<file path="config.mk">
export PLATFORM = ihp-sg13g2
export DESIGN_NAME = mux4_rr_arbiter
export DESIGN_NICKNAME = d
export VERILOG_FILES = /design/src/rtl/mux4_rr_arbiter_pkg.sv /design/src/rtl/mux4_rr_arbiter_mux4_mux2.sv /design/src/rtl/mux4_rr_arbiter.sv
export SDC_FILE = /design/constraint.sdc
export NUM_CORES = 1
export LEC_CHECK = 0
export BUFFER_PORTS_ARGS = -buffer_cell sg13g2_buf_2
export CORE_MARGIN = 25
export CORE_UTILIZATION = 40
export DETAILED_ROUTE_END_ITERATION = 16
export PLACE_DENSITY_LB_ADDON = 0.15
export SYNTH_ARGS = -nofsm -noshare
export SYNTH_HDL_FRONTEND = slang
export SYNTH_SLANG_ARGS = --single-unit
</file>
<file path="constraint.sdc">
create_clock -name clk -period 2.38 [get_ports clk]
set_input_delay 0.119 -clock clk [delete_from_list [all_inputs] [get_ports clk]]
set_output_delay 0.119 -clock clk [all_outputs]
set_load 0.01 [all_outputs]
</file>
<file path="src/rtl/mux4_rr_arbiter_pkg.sv">
// Shared definitions for the 4-way round-robin mux arbiter: state encoding,
// requester count, default hold limit and the round-robin search helper.
package mux4_rr_arbiter_pkg;

  localparam int N_REQ            = 4;
  localparam int DEFAULT_MAX_HOLD = 4;

  typedef enum logic {
    ST_IDLE  = 1'b0,
    ST_GRANT = 1'b1
  } arb_state_t;

  // First set request bit found when searching ptr, ptr+1, ptr+2, ptr+3 (mod 4).
  function automatic logic [1:0] rr_pick(input logic [3:0] req, input logic [1:0] ptr);
    logic [1:0] idx;
    logic       found;
    rr_pick = ptr;
    found   = 1'b0;
    for (int i = 0; i < N_REQ; i++) begin
      idx = ptr + 2'(i);
      if (!found && req[idx]) begin
        rr_pick = idx;
        found   = 1'b1;
      end
    end
  endfunction

endpackage

</file>
<file path="src/rtl/mux4_rr_arbiter_mux4_mux2.sv">
// Existing 4:1 mux built from two levels of 2:1 muxes; s1 picks within a
// pair, s0 picks between the pairs {i0,i1} and {i2,i3}.
module mux4_mux2 (
  input  logic i0,
  input  logic i1,
  input  logic i2,
  input  logic i3,
  input  logic s1,
  input  logic s0,
  output logic y
);

  logic lo_pair;
  logic hi_pair;

  assign lo_pair = s1 ? i1 : i0;
  assign hi_pair = s1 ? i3 : i2;
  assign y       = s0 ? hi_pair : lo_pair;

endmodule

</file>
<file path="src/rtl/mux4_rr_arbiter.sv">
// Round-robin arbiter that owns a shared 4:1 mux; the owner keeps the mux
// for up to MAX_HOLD cycles, then ownership rotates without an idle bubble.
module mux4_rr_arbiter
  import mux4_rr_arbiter_pkg::*;
#(
  parameter int MAX_HOLD = DEFAULT_MAX_HOLD
) (
  input  logic       clk,
  input  logic       rst_n,
  input  logic [3:0] req,
  input  logic [3:0] din,
  output logic [3:0] gnt,
  output logic       s1,
  output logic       s0,
  output logic       dout,
  output logic       valid
);

  localparam logic [3:0] HOLD_LAST = 4'(MAX_HOLD - 1);

  arb_state_t state, state_nxt;
  logic [1:0] sel, sel_nxt;
  logic [1:0] ptr, ptr_nxt;
  logic [3:0] hold_cnt, hold_nxt;
  logic [3:0] gnt_nxt;
  logic       release_now;
  logic       mux_out;

  // State register
  always_ff @(posedge clk or negedge rst_n) begin
    if (!rst_n) begin
      state    <= ST_IDLE;
      sel      <= 2'd0;
      ptr      <= 2'd0;
      hold_cnt <= 4'd0;
    end else begin
      state    <= state_nxt;
      sel      <= sel_nxt;
      ptr      <= ptr_nxt;
      hold_cnt <= hold_nxt;
    end
  end

  // Next-state: sel is left untouched on return to IDLE so s1/s0 hold.
  always_comb begin
    state_nxt   = state;
    sel_nxt     = sel;
    ptr_nxt     = ptr;
    hold_nxt    = hold_cnt;
    release_now = 1'b0;
    case (state)
      ST_IDLE: begin
        if (|req) begin
          state_nxt = ST_GRANT;
          sel_nxt   = rr_pick(req, ptr);
          hold_nxt  = 4'd0;
        end
      end
      ST_GRANT: begin
        release_now = !req[sel] || (hold_cnt == HOLD_LAST);
        if (!release_now) begin
          hold_nxt = hold_cnt + 4'd1;
        end else begin
          ptr_nxt  = sel + 2'd1;
          hold_nxt = 4'd0;
          if (|req) begin
            sel_nxt = rr_pick(req, sel + 2'd1);
          end else begin
            state_nxt = ST_IDLE;
          end
        end
      end
      default: state_nxt = ST_IDLE;
    endcase
  end

  // Output decode of the upcoming state, registered below
  always_comb begin
    gnt_nxt = 4'b0000;
    if (state_nxt == ST_GRANT) begin
      gnt_nxt = 4'b0001 << sel_nxt;
    end
  end

  always_ff @(posedge clk or negedge rst_n) begin
    if (!rst_n) begin
      gnt <= 4'b0000;
    end else begin
      gnt <= gnt_nxt;
    end
  end

  assign valid = (state == ST_GRANT);
  assign s1    = sel[0];
  assign s0    = sel[1];

  mux4_mux2 u_mux (
    .i0 (din[0]),
    .i1 (din[1]),
    .i2 (din[2]),
    .i3 (din[3]),
    .s1 (s1),
    .s0 (s0),
    .y  (mux_out)
  );

  assign dout = valid & mux_out;

endmodule

</file>
==> results.json, run 1 <==
{
  "hold_ws_ns": 0.1615,
  "required_ns": 2.44,
  "wl_per_cell_um": 22.59,
  "dr_wl_metal4_um": 31,
  "syn_to_final_growth_pct": 5.054,
  "min_path_type": "in2async",
  "port_buffers": 17,
  "ff2ff_path_depth": 7,
  "die_w_um": 115.0,
  "fill_cells": 245,
  "register_area_um2": 636.9,
  "max_cap_violations": 0,
  "ys_ff_latch": 13,
  "drv_fanout": 0,
  "multi_input_area_um2": 831.0,
  "path_class": "reg2reg",
  "worstPathMaxFanout": 8,
  "slowest_delay_ns": 0.27,
  "grt_max_degree": 9,
  "hold_buffers": 0,
  "die_area_um2": 13210,
  "grt_usage_pct": 3.246,
  "cp_slowest_cell": "dfrbpq_1",
  "cts_setup_buffers": 0,
  "avgSynthCellArea_um2": 16.38,
  "gp_congestion": 0.5157,
  "ys_top_cells_by_area": "dfrbpq_1 38%, o21ai_1 5.9%, buf_16 5.4%",
  "clock_skew_ns": 0.005502,
  "routed_wl_um": 2846,
  "period_share_pct": 62.69,
  "cts.repair.resized": 0,
  "cts_tree": "done",
  "synth_compound_area_share_pct": 16.98,
  "dpl.hpwl_um": 2325,
  "die_h_um": 115.0,
  "worstPathArrival_ns": 1.55,
  "fmax_ghz": 0.6702,
  "fin_tns_setup_ns": 0,
  "max_slew_margin_pct": 90.12,
  "drt_first_pass_iters": 4,
  "rows": 16,
  "route.metal3.wl_um": 1387,
  "clk_latency_ns": 0.17,
  "grt_pass1_wl_um": 4672,
  "rsz0062_at_grt": "no",
  "yosysWarnings": 1,
  "setup_viol": 0,
  "period_minus_slack_ns": 1.492,
  "power_uw": 889.6,
  "ys_types": 34,
  "antenna_found_initial": 0,
  "vias": 765,
  "syn-cell-area_um2": 1687,
  "worstMarginPinSlew_ns": 0.2478,
  "cellLeakagePower_nw": 139.0,
  "synth_comb_area_leader": "simple AND/OR/NAND/NOR gates",
  "ir_drop_v": 0.001744,
  "drc": 0,
  "synth-simple-area-share_pct": 23.77,
  "synth.mux.area_fraction_pct": 6.775,
  "io_pins": 18,
  "critical_path.cell_chain": "buf_1 -> inv_2 -> a221oi_1 -> nor2b_2 -> mux2_2 -> inv_4 -> and3_1",
  "hold_viol_final": 0,
  "postRouteAntennaNets": 0,
  "synth_area_leader_cell": "dfrbpq_1",
  "cp-end-kind": "register",
  "ctsRootBufferMaster": "buf_2",
  "p_per_area_nw_per_um2": 501.8,
  "cts_made_buffers": 3,
  "n_antenna_cell": 0,
  "worst_setup_path_start_kind": "register",
  "htreeDepth": 1,
  "maxSlewViolCount": 0,
  "grt_pass1_vias": 817,
  "fp.coreArea_um2": 3890,
  "synth-xor-area-share_pct": 1.721,
  "cts_sinks": 13,
  "ctsLongestPathBuffers": 2,
  "wl_metal2_um": 1426,
  "syn-num-nets": 113,
  "synthFlopType": "dfrbpq_1",
  "layout-drive-gt1-share_pct": 26.19,
  "viasPerCell": 6.071,
  "drtIter0Drc": 20,
  "taps": 0,
  "synth_sequential_area_ratio_pct": 37.74,
  "path_clk_slew_ns": 0.07,
  "start_util_pct": 43.38,
  "status": "complete, no violations",
  "synth_top_area_share_pct": 37.74,
  "fin_nets": 137,
  "syn_inst": 103,
  "overflow": 0
}
-- cells by family after synthesis --
kind of cell              after synthesis
xor gates and xnor gates                2
buffers and inverters                  15
and+or+nand+nor                        41
muxes                                   4
AOI/OAI and AO/OA                      28
DFF                                    13
-- metrics by stage --
stage | setup WS, ns | instances | utilization (%) | area, µm²
3_3_place_gp | 0.9615 | 122 | 44.73 | 1740
3_5_place_dp | 0.9187 | 122 | 44.73 | 1740
2_1_floorplan | 1.116 | 103 | - | 1687
4_1_cts | 0.8932 | 126 | 45.57 | 1773
5_1_grt | 0.7699 | 126 | 45.57 | 1773
6_report | 0.8879 | 126 | 45.57 | 1773
-- critical path, delay by kind of cell (launching register included) --
| family | cells | cell delay (ns) |
|---|---|---|
| flip-flops | 1 | 0.27 |
| multiplexers | 1 | 0.23 |
| AO/OA/AOI/OAI | 1 | 0.25 |
| buffers and inverters | 3 | 0.35 |
| AND/OR/NAND/NOR | 2 | 0.29 |
-- report_power, final --
| group | total, mW | internal (mW) | switching [mW] |
|---|---|---|---|
| Combinational | 0.380 | 0.189 | 0.192 |
| Clock | 0.0680 | 0.0265 | 0.0414 |
| Sequential | 0.441 | 0.400 | 0.0408 |
-- state kept, by name, summed over array words and instances, names as in the netlist --
| signal | cells |
|---|---|
| gnt | 4 |
| hold_cnt | 4 |
| ptr | 2 |
| sel | 2 |
| valid | 1 |
-- layout by cell type (no fill, tap or decap), types with 3 or more instances in the layout --
master,netlist,routed
nand2_1,8,8
a21oi_1,8,8
dfrbpq_1,13,13
buf_2,0,20
a22oi_1,3,3
inv_1,7,8
and2_1,4,4
buf_1,0,7
nor2_1,6,6
a221oi_1,3,3
o21ai_1,11,11
or2_1,3,3
a21o_1,3,3
nor3_2,3,3
nor2b_1,3,3
-- path summary, 6_finish.rpt --
check / startpoint / to / slack [ns]
setup / recovery: sel[0]$_DFF_PN0_ / gnt[3]$_DFF_PN0_ / 0.89
hold / removal: rst_n / hold_cnt[0]$_DFFE_PN0P_ / 0.16
setup reg to reg: sel[0]$_DFF_PN0_ / gnt[3]$_DFF_PN0_ / 0.89
hold reg to reg: ptr[0]$_DFFE_PN0P_ / ptr[0]$_DFFE_PN0P_ / 0.33
max in group asynchronous: rst_n / sel[0]$_DFF_PN0_ / 1.94
min in group clk: ptr[0]$_DFFE_PN0P_ / ptr[0]$_DFFE_PN0P_ / 0.33
-- synth_stat cells (4+ instances only) --
library cell  instances
a21oi_1               8
and2_1                4
dfrbpq_1             13
inv_1                 7
nand2_1               8
nor2_1                6
o21ai_1              11
-- routing by layer --
metal / part of all wire [%] / vias to the layer above / GRT usage [%]
Metal4: 1.1 / 0 / 0
Metal2: 50 / 337 / 7.421
Metal3: 49 / 12 / 5.738
Metal1: - / 416 / -
Metal5: 0 / - / 0
-- area by class of cell --
type | instances | share of cell area (%)
inverters | 10 | 3.787
clock buffers | 3 | 1.535
multi-input cells | 75 | 46.88
flip-flops and latches | 13 | 35.93
clock inverters | 1 | 0.3071
repair buffers | 24 | 11.57
No activity file was read; power rests on OpenSTA's default activity.
==> inputs of run 2 (changes only) <==
- clock period: 2.38 -> 1.5 ns (I/O delays scaled with it)
==> run 2 against run 1 <==
Compared with the run above:
- clock power is 62% higher
- wire length is 7.9% higher
- critical path depth unchanged
- total power rose by 61%
- final area rose by 0.51%
- maximum frequency increased by 5.7%
- clock-buffer cell count stayed put
- combinational power grew 59%
- first-iteration DRC count rose to 3.2 times the previous value
- worst hold slack worse by 0.042 ns
- setup slack worse by 0.80 ns
==> results.json, run 2 (same netlist as run 1, synthesis figures left out) <==
{
  "reg_top3": "gnt: 4 flops, hold_cnt: 4 flops",
  "hold_viol_final": 0,
  "cellLeakagePower_nw": 135.7,
  "path_buf_inv": 2,
  "min_path_type": "in2async",
  "cts_setup_buffers": 0,
  "cts_tree": "done",
  "ctsRootBufferMaster": "buf_2",
  "port_buffers": 17,
  "dpl.hpwl_um": 2469,
  "antenna_found_initial": 0,
  "die_w_um": 115.0,
  "cp-end-kind": "register",
  "die_area_um2": 13210,
  "overflow": 0,
  "clock_skew_ns": 0.004796,
  "layout-drive-gt1-share_pct": 27.78,
  "layout_commonest_cell": "buf_2",
  "final_cell_mix": "20 x buf_2, 12 x dfrbpq_1, 11 x o21ai_1",
  "r2r_slack_ns": 0.09,
  "reg2reg_to": "gnt[3]$_DFF_PN0_",
  "wl_per_cell_um": 24.37,
  "path_clk_slew_ns": 0.07,
  "critical_path.cell_chain": "buf_1 -> nor3_2 -> a221oi_1 -> nor2b_2 -> mux2_2 -> inv_4 -> and3_1",
  "max_slew_margin_pct": 90.41,
  "hold_buffers": 0,
  "status": "complete, no violations",
  "n_antenna_cell": 0,
  "rows": 16,
  "fin_nets": 137,
  "viasPerCell": 6.143,
  "gp_congestion": 0.5183,
  "grt_max_degree": 9,
  "start_util_pct": 43.38,
  "r2r-start": "sel[1]$_DFF_PN0_",
  "fill_cells": 255,
  "grt_pass1_vias": 808,
  "drc": 0,
  "syn_to_final_growth_pct": 5.591,
  "max_cap_violations": 0,
  "period_minus_slack_ns": 1.411,
  "worstPathArrival_ns": 1.47,
  "drt_first_pass_iters": 2,
  "fp.coreArea_um2": 3890,
  "p_per_area_nw_per_um2": 802.4,
  "setup_viol": 0,
  "rsz0062_at_grt": "no",
  "taps": 0,
  "worst_setup_path_start_kind": "register",
  "die_h_um": 115.0,
  "ctsLongestPathBuffers": 2,
  "cts_sinks": 13,
  "grt_usage_pct": 3.358,
  "required_ns": 1.56,
  "io_pins": 18,
  "worstPathMaxFanout": 6,
  "cts.repair.resized": 0,
  "slowest_delay_ns": 0.31,
  "crit_family": "simple AND/OR/NAND/NOR gates",
  "clk_latency_ns": 0.17,
  "htreeDepth": 1,
  "cts_made_buffers": 3,
  "postRouteAntennaNets": 0,
  "fmax_ghz": 0.7087,
  "power_mw": 1.430,
  "routed_wl_um": 3070,
  "fin_util_pct": 45.80,
  "period_share_pct": 94.07,
  "drtIter0Drc": 64,
  "cp_slowest_cell": "dfrbpq_1",
  "fin_tns_setup_ns": 0,
  "drv_fanout": 0,
  "vias": 774,
  "worstMarginPinSlew_ns": 0.2405,
  "grt_pass1_wl_um": 4860,
  "path_class": "reg2reg",
  "ir_drop_v": 0.004736,
  "maxSlewViolCount": 0,
  "ff2ff_path_depth": 7
}
run 2: how the worst max path moves through the flow:
| stage | startpoint | endpoint | slack (ns) | depth (start not counted) |
|---|---|---|---|---|
| 6_report | sel[1]$_DFF_PN0_ | gnt[3]$_DFF_PN0_ | 0.09 | 7 |
| 5_1_grt | sel[1]$_DFF_PN0_ | gnt[3]$_DFF_PN0_ | 0.01 | 7 |
| 4_1_cts | sel[0]$_DFF_PN0_ | gnt[3]$_DFF_PN0_ | 0.09 | 8 |
| 3_5_place_dp | sel[0]$_DFF_PN0_ | gnt[3]$_DFF_PN0_ | 0.12 | 8 |
| 3_3_place_gp | sel[1]$_DFF_PN0_ | gnt[3]$_DFF_PN0_ | 0.17 | 7 |
| 2_1_floorplan | sel[1]$_DFF_PN0_ | gnt[3]$_DFF_PN0_ | 0.24 | 8 |
run 2: area by class of cell:
| class | count | area, µm² | area share [%] |
|---|---|---|---|
| flip-flops and latches | 13 | 638.7 | 35.85 |
| clock buffers | 3 | 27.22 | 1.527 |
| inverters | 10 | 67.13 | 3.768 |
| clock inverters | 1 | 5.443 | 0.3055 |
| repair buffers | 24 | 212.3 | 11.91 |
| multi-input cells | 75 | 831.0 | 46.64 |
run 2: worst reg2reg max path, stage by stage, from the launching register on:
cell,delay [ns]
dfrbpq_1,0.31
buf_1,0.18
nor3_2,0.06
a221oi_1,0.22
nor2b_2,0.17
mux2_2,0.21
inv_4,0.04
and3_1,0.11
run 2: routing by layer:
layer,track usage [%],vias up,wire (µm)
Metal1,-,418,-
Metal5,0,-,0
Metal3,5.963,6,1480
Metal2,7.605,350,1580
Metal4,0.03674,0,9
run 2: power breakdown:
group / switching (mW) / total, mW / internal (mW)
Sequential: 0.0778 / 0.715 / 0.638
Clock: 0.0675 / 0.110 / 0.0422
Combinational: 0.296 / 0.604 / 0.308
Total: 0.441 / 1.43 / 0.988
run 2: metrics by stage:
step,instances,setup slack (ns),hold slack [ns],area [µm²]
2_1_floorplan,103,0.2355,0.1720,1687
5_1_grt,126,0.01345,0.1100,1782
6_report,126,0.08895,0.1195,1782
4_1_cts,126,0.08826,0.1146,1774
3_5_place_dp,122,0.1200,0.3059,1742
3_3_place_gp,122,0.1689,0.3060,1742
==> inputs of run 3 (changes only) <==
- PLACE_DENSITY: unset -> 0.61
- PLACE_DENSITY_LB_ADDON: 0.15 -> unset
==> run 3 against run 2 <==
Compared with the run above:
- sequential power decreased by 2.9%
- die area unchanged
- combinational power grew 3.8%
- clock-buffer cell count unchanged
==> results.json, run 3 (same netlist as run 1, synthesis figures left out) <==
{
  "p_int_uw": 986.9,
  "ctsRootBufferMaster": "buf_2",
  "pwr-share-clk_pct": 7.5,
  "drv_fanout": 0,
  "max_cap_violations": 0,
  "io_pins": 18,
  "cts_sinks": 13,
  "reg_top3": "gnt: 4 flops, hold_cnt: 4 flops",
  "clock_skew_ns": 0.007451,
  "drc": 0,
  "taps": 0,
  "fin_util_pct": 45.99,
  "required_ns": 1.55,
  "grt_use_metal4_pct": 0,
  "htreeDepth": 1,
  "worstPathArrival_ns": 1.42,
  "start_util_pct": 43.38,
  "period_share_pct": 91.41,
  "cts_tree": "done",
  "multi_input_area_um2": 831.0,
  "clk_latency_ns": 0.17,
  "worstPathMaxFanout": 6,
  "overflow": 0,
  "switching_share_pct": 30.89,
  "grt_max_degree": 9,
  "power.net_switching_uw": 441.1,
  "routed_wl_um": 2992,
  "postRouteAntennaNets": 0,
  "min_path_type": "in2async",
  "dpl.hpwl_um": 2536,
  "wl_per_cell_um": 23.38,
  "fill_cells": 255,
  "vias": 770,
  "grt-busiest-layer": "Metal2",
  "fp.coreArea_um2": 3890,
  "rsz0062_at_grt": "no",
  "path_class": "reg2reg",
  "worst_setup_path_start_kind": "register",
  "viasPerCell": 6.016,
  "p_per_area_nw_per_um2": 798.3,
  "die_area_um2": 13210,
  "fmax_ghz": 0.7293,
  "use_metal2_pct": 9.037,
  "grt_pass1_vias": 807,
  "layout_commonest_cell": "buf_2",
  "ir_drop_v": 0.003875,
  "fin_tns_setup_ns": 0,
  "final_cell_mix": "21 x buf_2, 13 x dfrbpq_1, 11 x o21ai_1",
  "combPwrFrac_pct": 43.9,
  "die_h_um": 115.0,
  "die_w_um": 115.0,
  "antenna_found_initial": 0,
  "rows": 16,
  "grtUsagemetal3_pct": 5.345,
  "cp-end-kind": "register",
  "grt_pass1_wl_um": 5104,
  "cts_made_buffers": 3,
  "worstMarginPinSlew_ns": 0.2512,
  "hold_viol_final": 0,
  "maxSlewViolCount": 0,
  "status": "complete, no violations",
  "ctsLongestPathBuffers": 2,
  "syn_to_final_growth_pct": 6.022,
  "drtIter0Drc": 28,
  "r2r_slack_ns": 0.13,
  "seqPwrFrac_pct": 48.6,
  "n_antenna_cell": 0,
  "port_buffers": 17,
  "drt_first_pass_iters": 4,
  "setup_viol": 0,
  "max_slew_margin_pct": 89.98,
  "layout-drive-gt1-share_pct": 26.56,
  "fin_nets": 139,
  "path_clk_slew_ns": 0.07,
  "period_minus_slack_ns": 1.371,
  "register_area_um2": 636.9,
  "hold_buffers": 0,
  "cellLeakagePower_nw": 136.9,
  "gp_congestion": 0.4862,
  "grt_usage_pct": 3.486
}
[run 3: cell types whose count changed in the layout (fill, tap and decap cells not counted)]
cell	change
buf_4	-1
buf_2	+1
dfrbpq_1	+1
buf_1	+2
dfrbpq_2	-1
[run 3: power by group through the flow]
stage          Clock (mW)  Combinational, mW  Sequential [mW]
2_1_floorplan           0              0.508            0.710
3_3_place_gp            0              0.620            0.702
3_5_place_dp            0              0.627            0.707
4_1_cts             0.113              0.634            0.694
5_1_grt             0.126              0.706            0.704
6_report            0.107              0.627            0.694
[run 3: metrics by stage]
stage	setup slack [ns]	std cells	area, µm²	total power, mW	hold WS, ns
2_1_floorplan	0.2355	103	1687	1.219	0.1720
5_1_grt	0.02047	128	1789	1.535	0.1162
6_report	0.1288	128	1789	1.428	0.1188
4_1_cts	0.1164	128	1787	1.441	0.1155
3_5_place_dp	0.1497	124	1755	1.334	0.3030
3_3_place_gp	0.1587	124	1755	1.322	0.3055
[run 3: cell type report]
cell class | instances | share of cell area, %
Multi-Input combinational cell | 75 | 46.45
Inverter | 10 | 3.753
Sequential cell | 13 | 35.60
Clock inverter | 1 | 0.3043
Clock buffer | 3 | 1.521
Timing Repair Buffer | 26 | 12.37
[run 3: path summary, 6_finish.rpt]
path,from,to,cells past startpoint
worst max register to register,sel[0]$_DFF_PN0_,gnt[3]$_DFF_PN0_,7
worst max-delay path,sel[0]$_DFF_PN0_,gnt[3]$_DFF_PN0_,7
worst min register to register,ptr[0]$_DFFE_PN0P_,ptr[0]$_DFFE_PN0P_,2
min in group clk,req[0],valid$_DFF_PN0_,4
worst min-delay path,rst_n,hold_cnt[1]$_DFFE_PN0P_,1
max in group asynchronous,rst_n,sel[0]$_DFF_PN0_,2
[run 3: metal layers]
layer | wire length, µm | share of wire, % | vias up
Metal4 | 25 | 0.84 | 0
Metal1 | - | - | 422
Metal5 | 0 | 0 | -
Metal2 | 1643 | 55 | 340
Metal3 | 1323 | 44 | 8
[run 3: worst max-delay path, cell delays in order (launching register included)]
cell and delay (ns):
dfrbpq_1 0.25, buf_1 0.16, inv_2 0.07, a221oi_1 0.25, nor2b_2 0.17, mux2_2 0.21, inv_4 0.03, and3_1 0.11
[run 3: what timing repair did]
action                                 in CTS  in global routing
endpoints found under the hold margin       0                  0
resized for setup                           0                  1
setup buffers                               0                  0
setup endpoints to repair                   0                  1
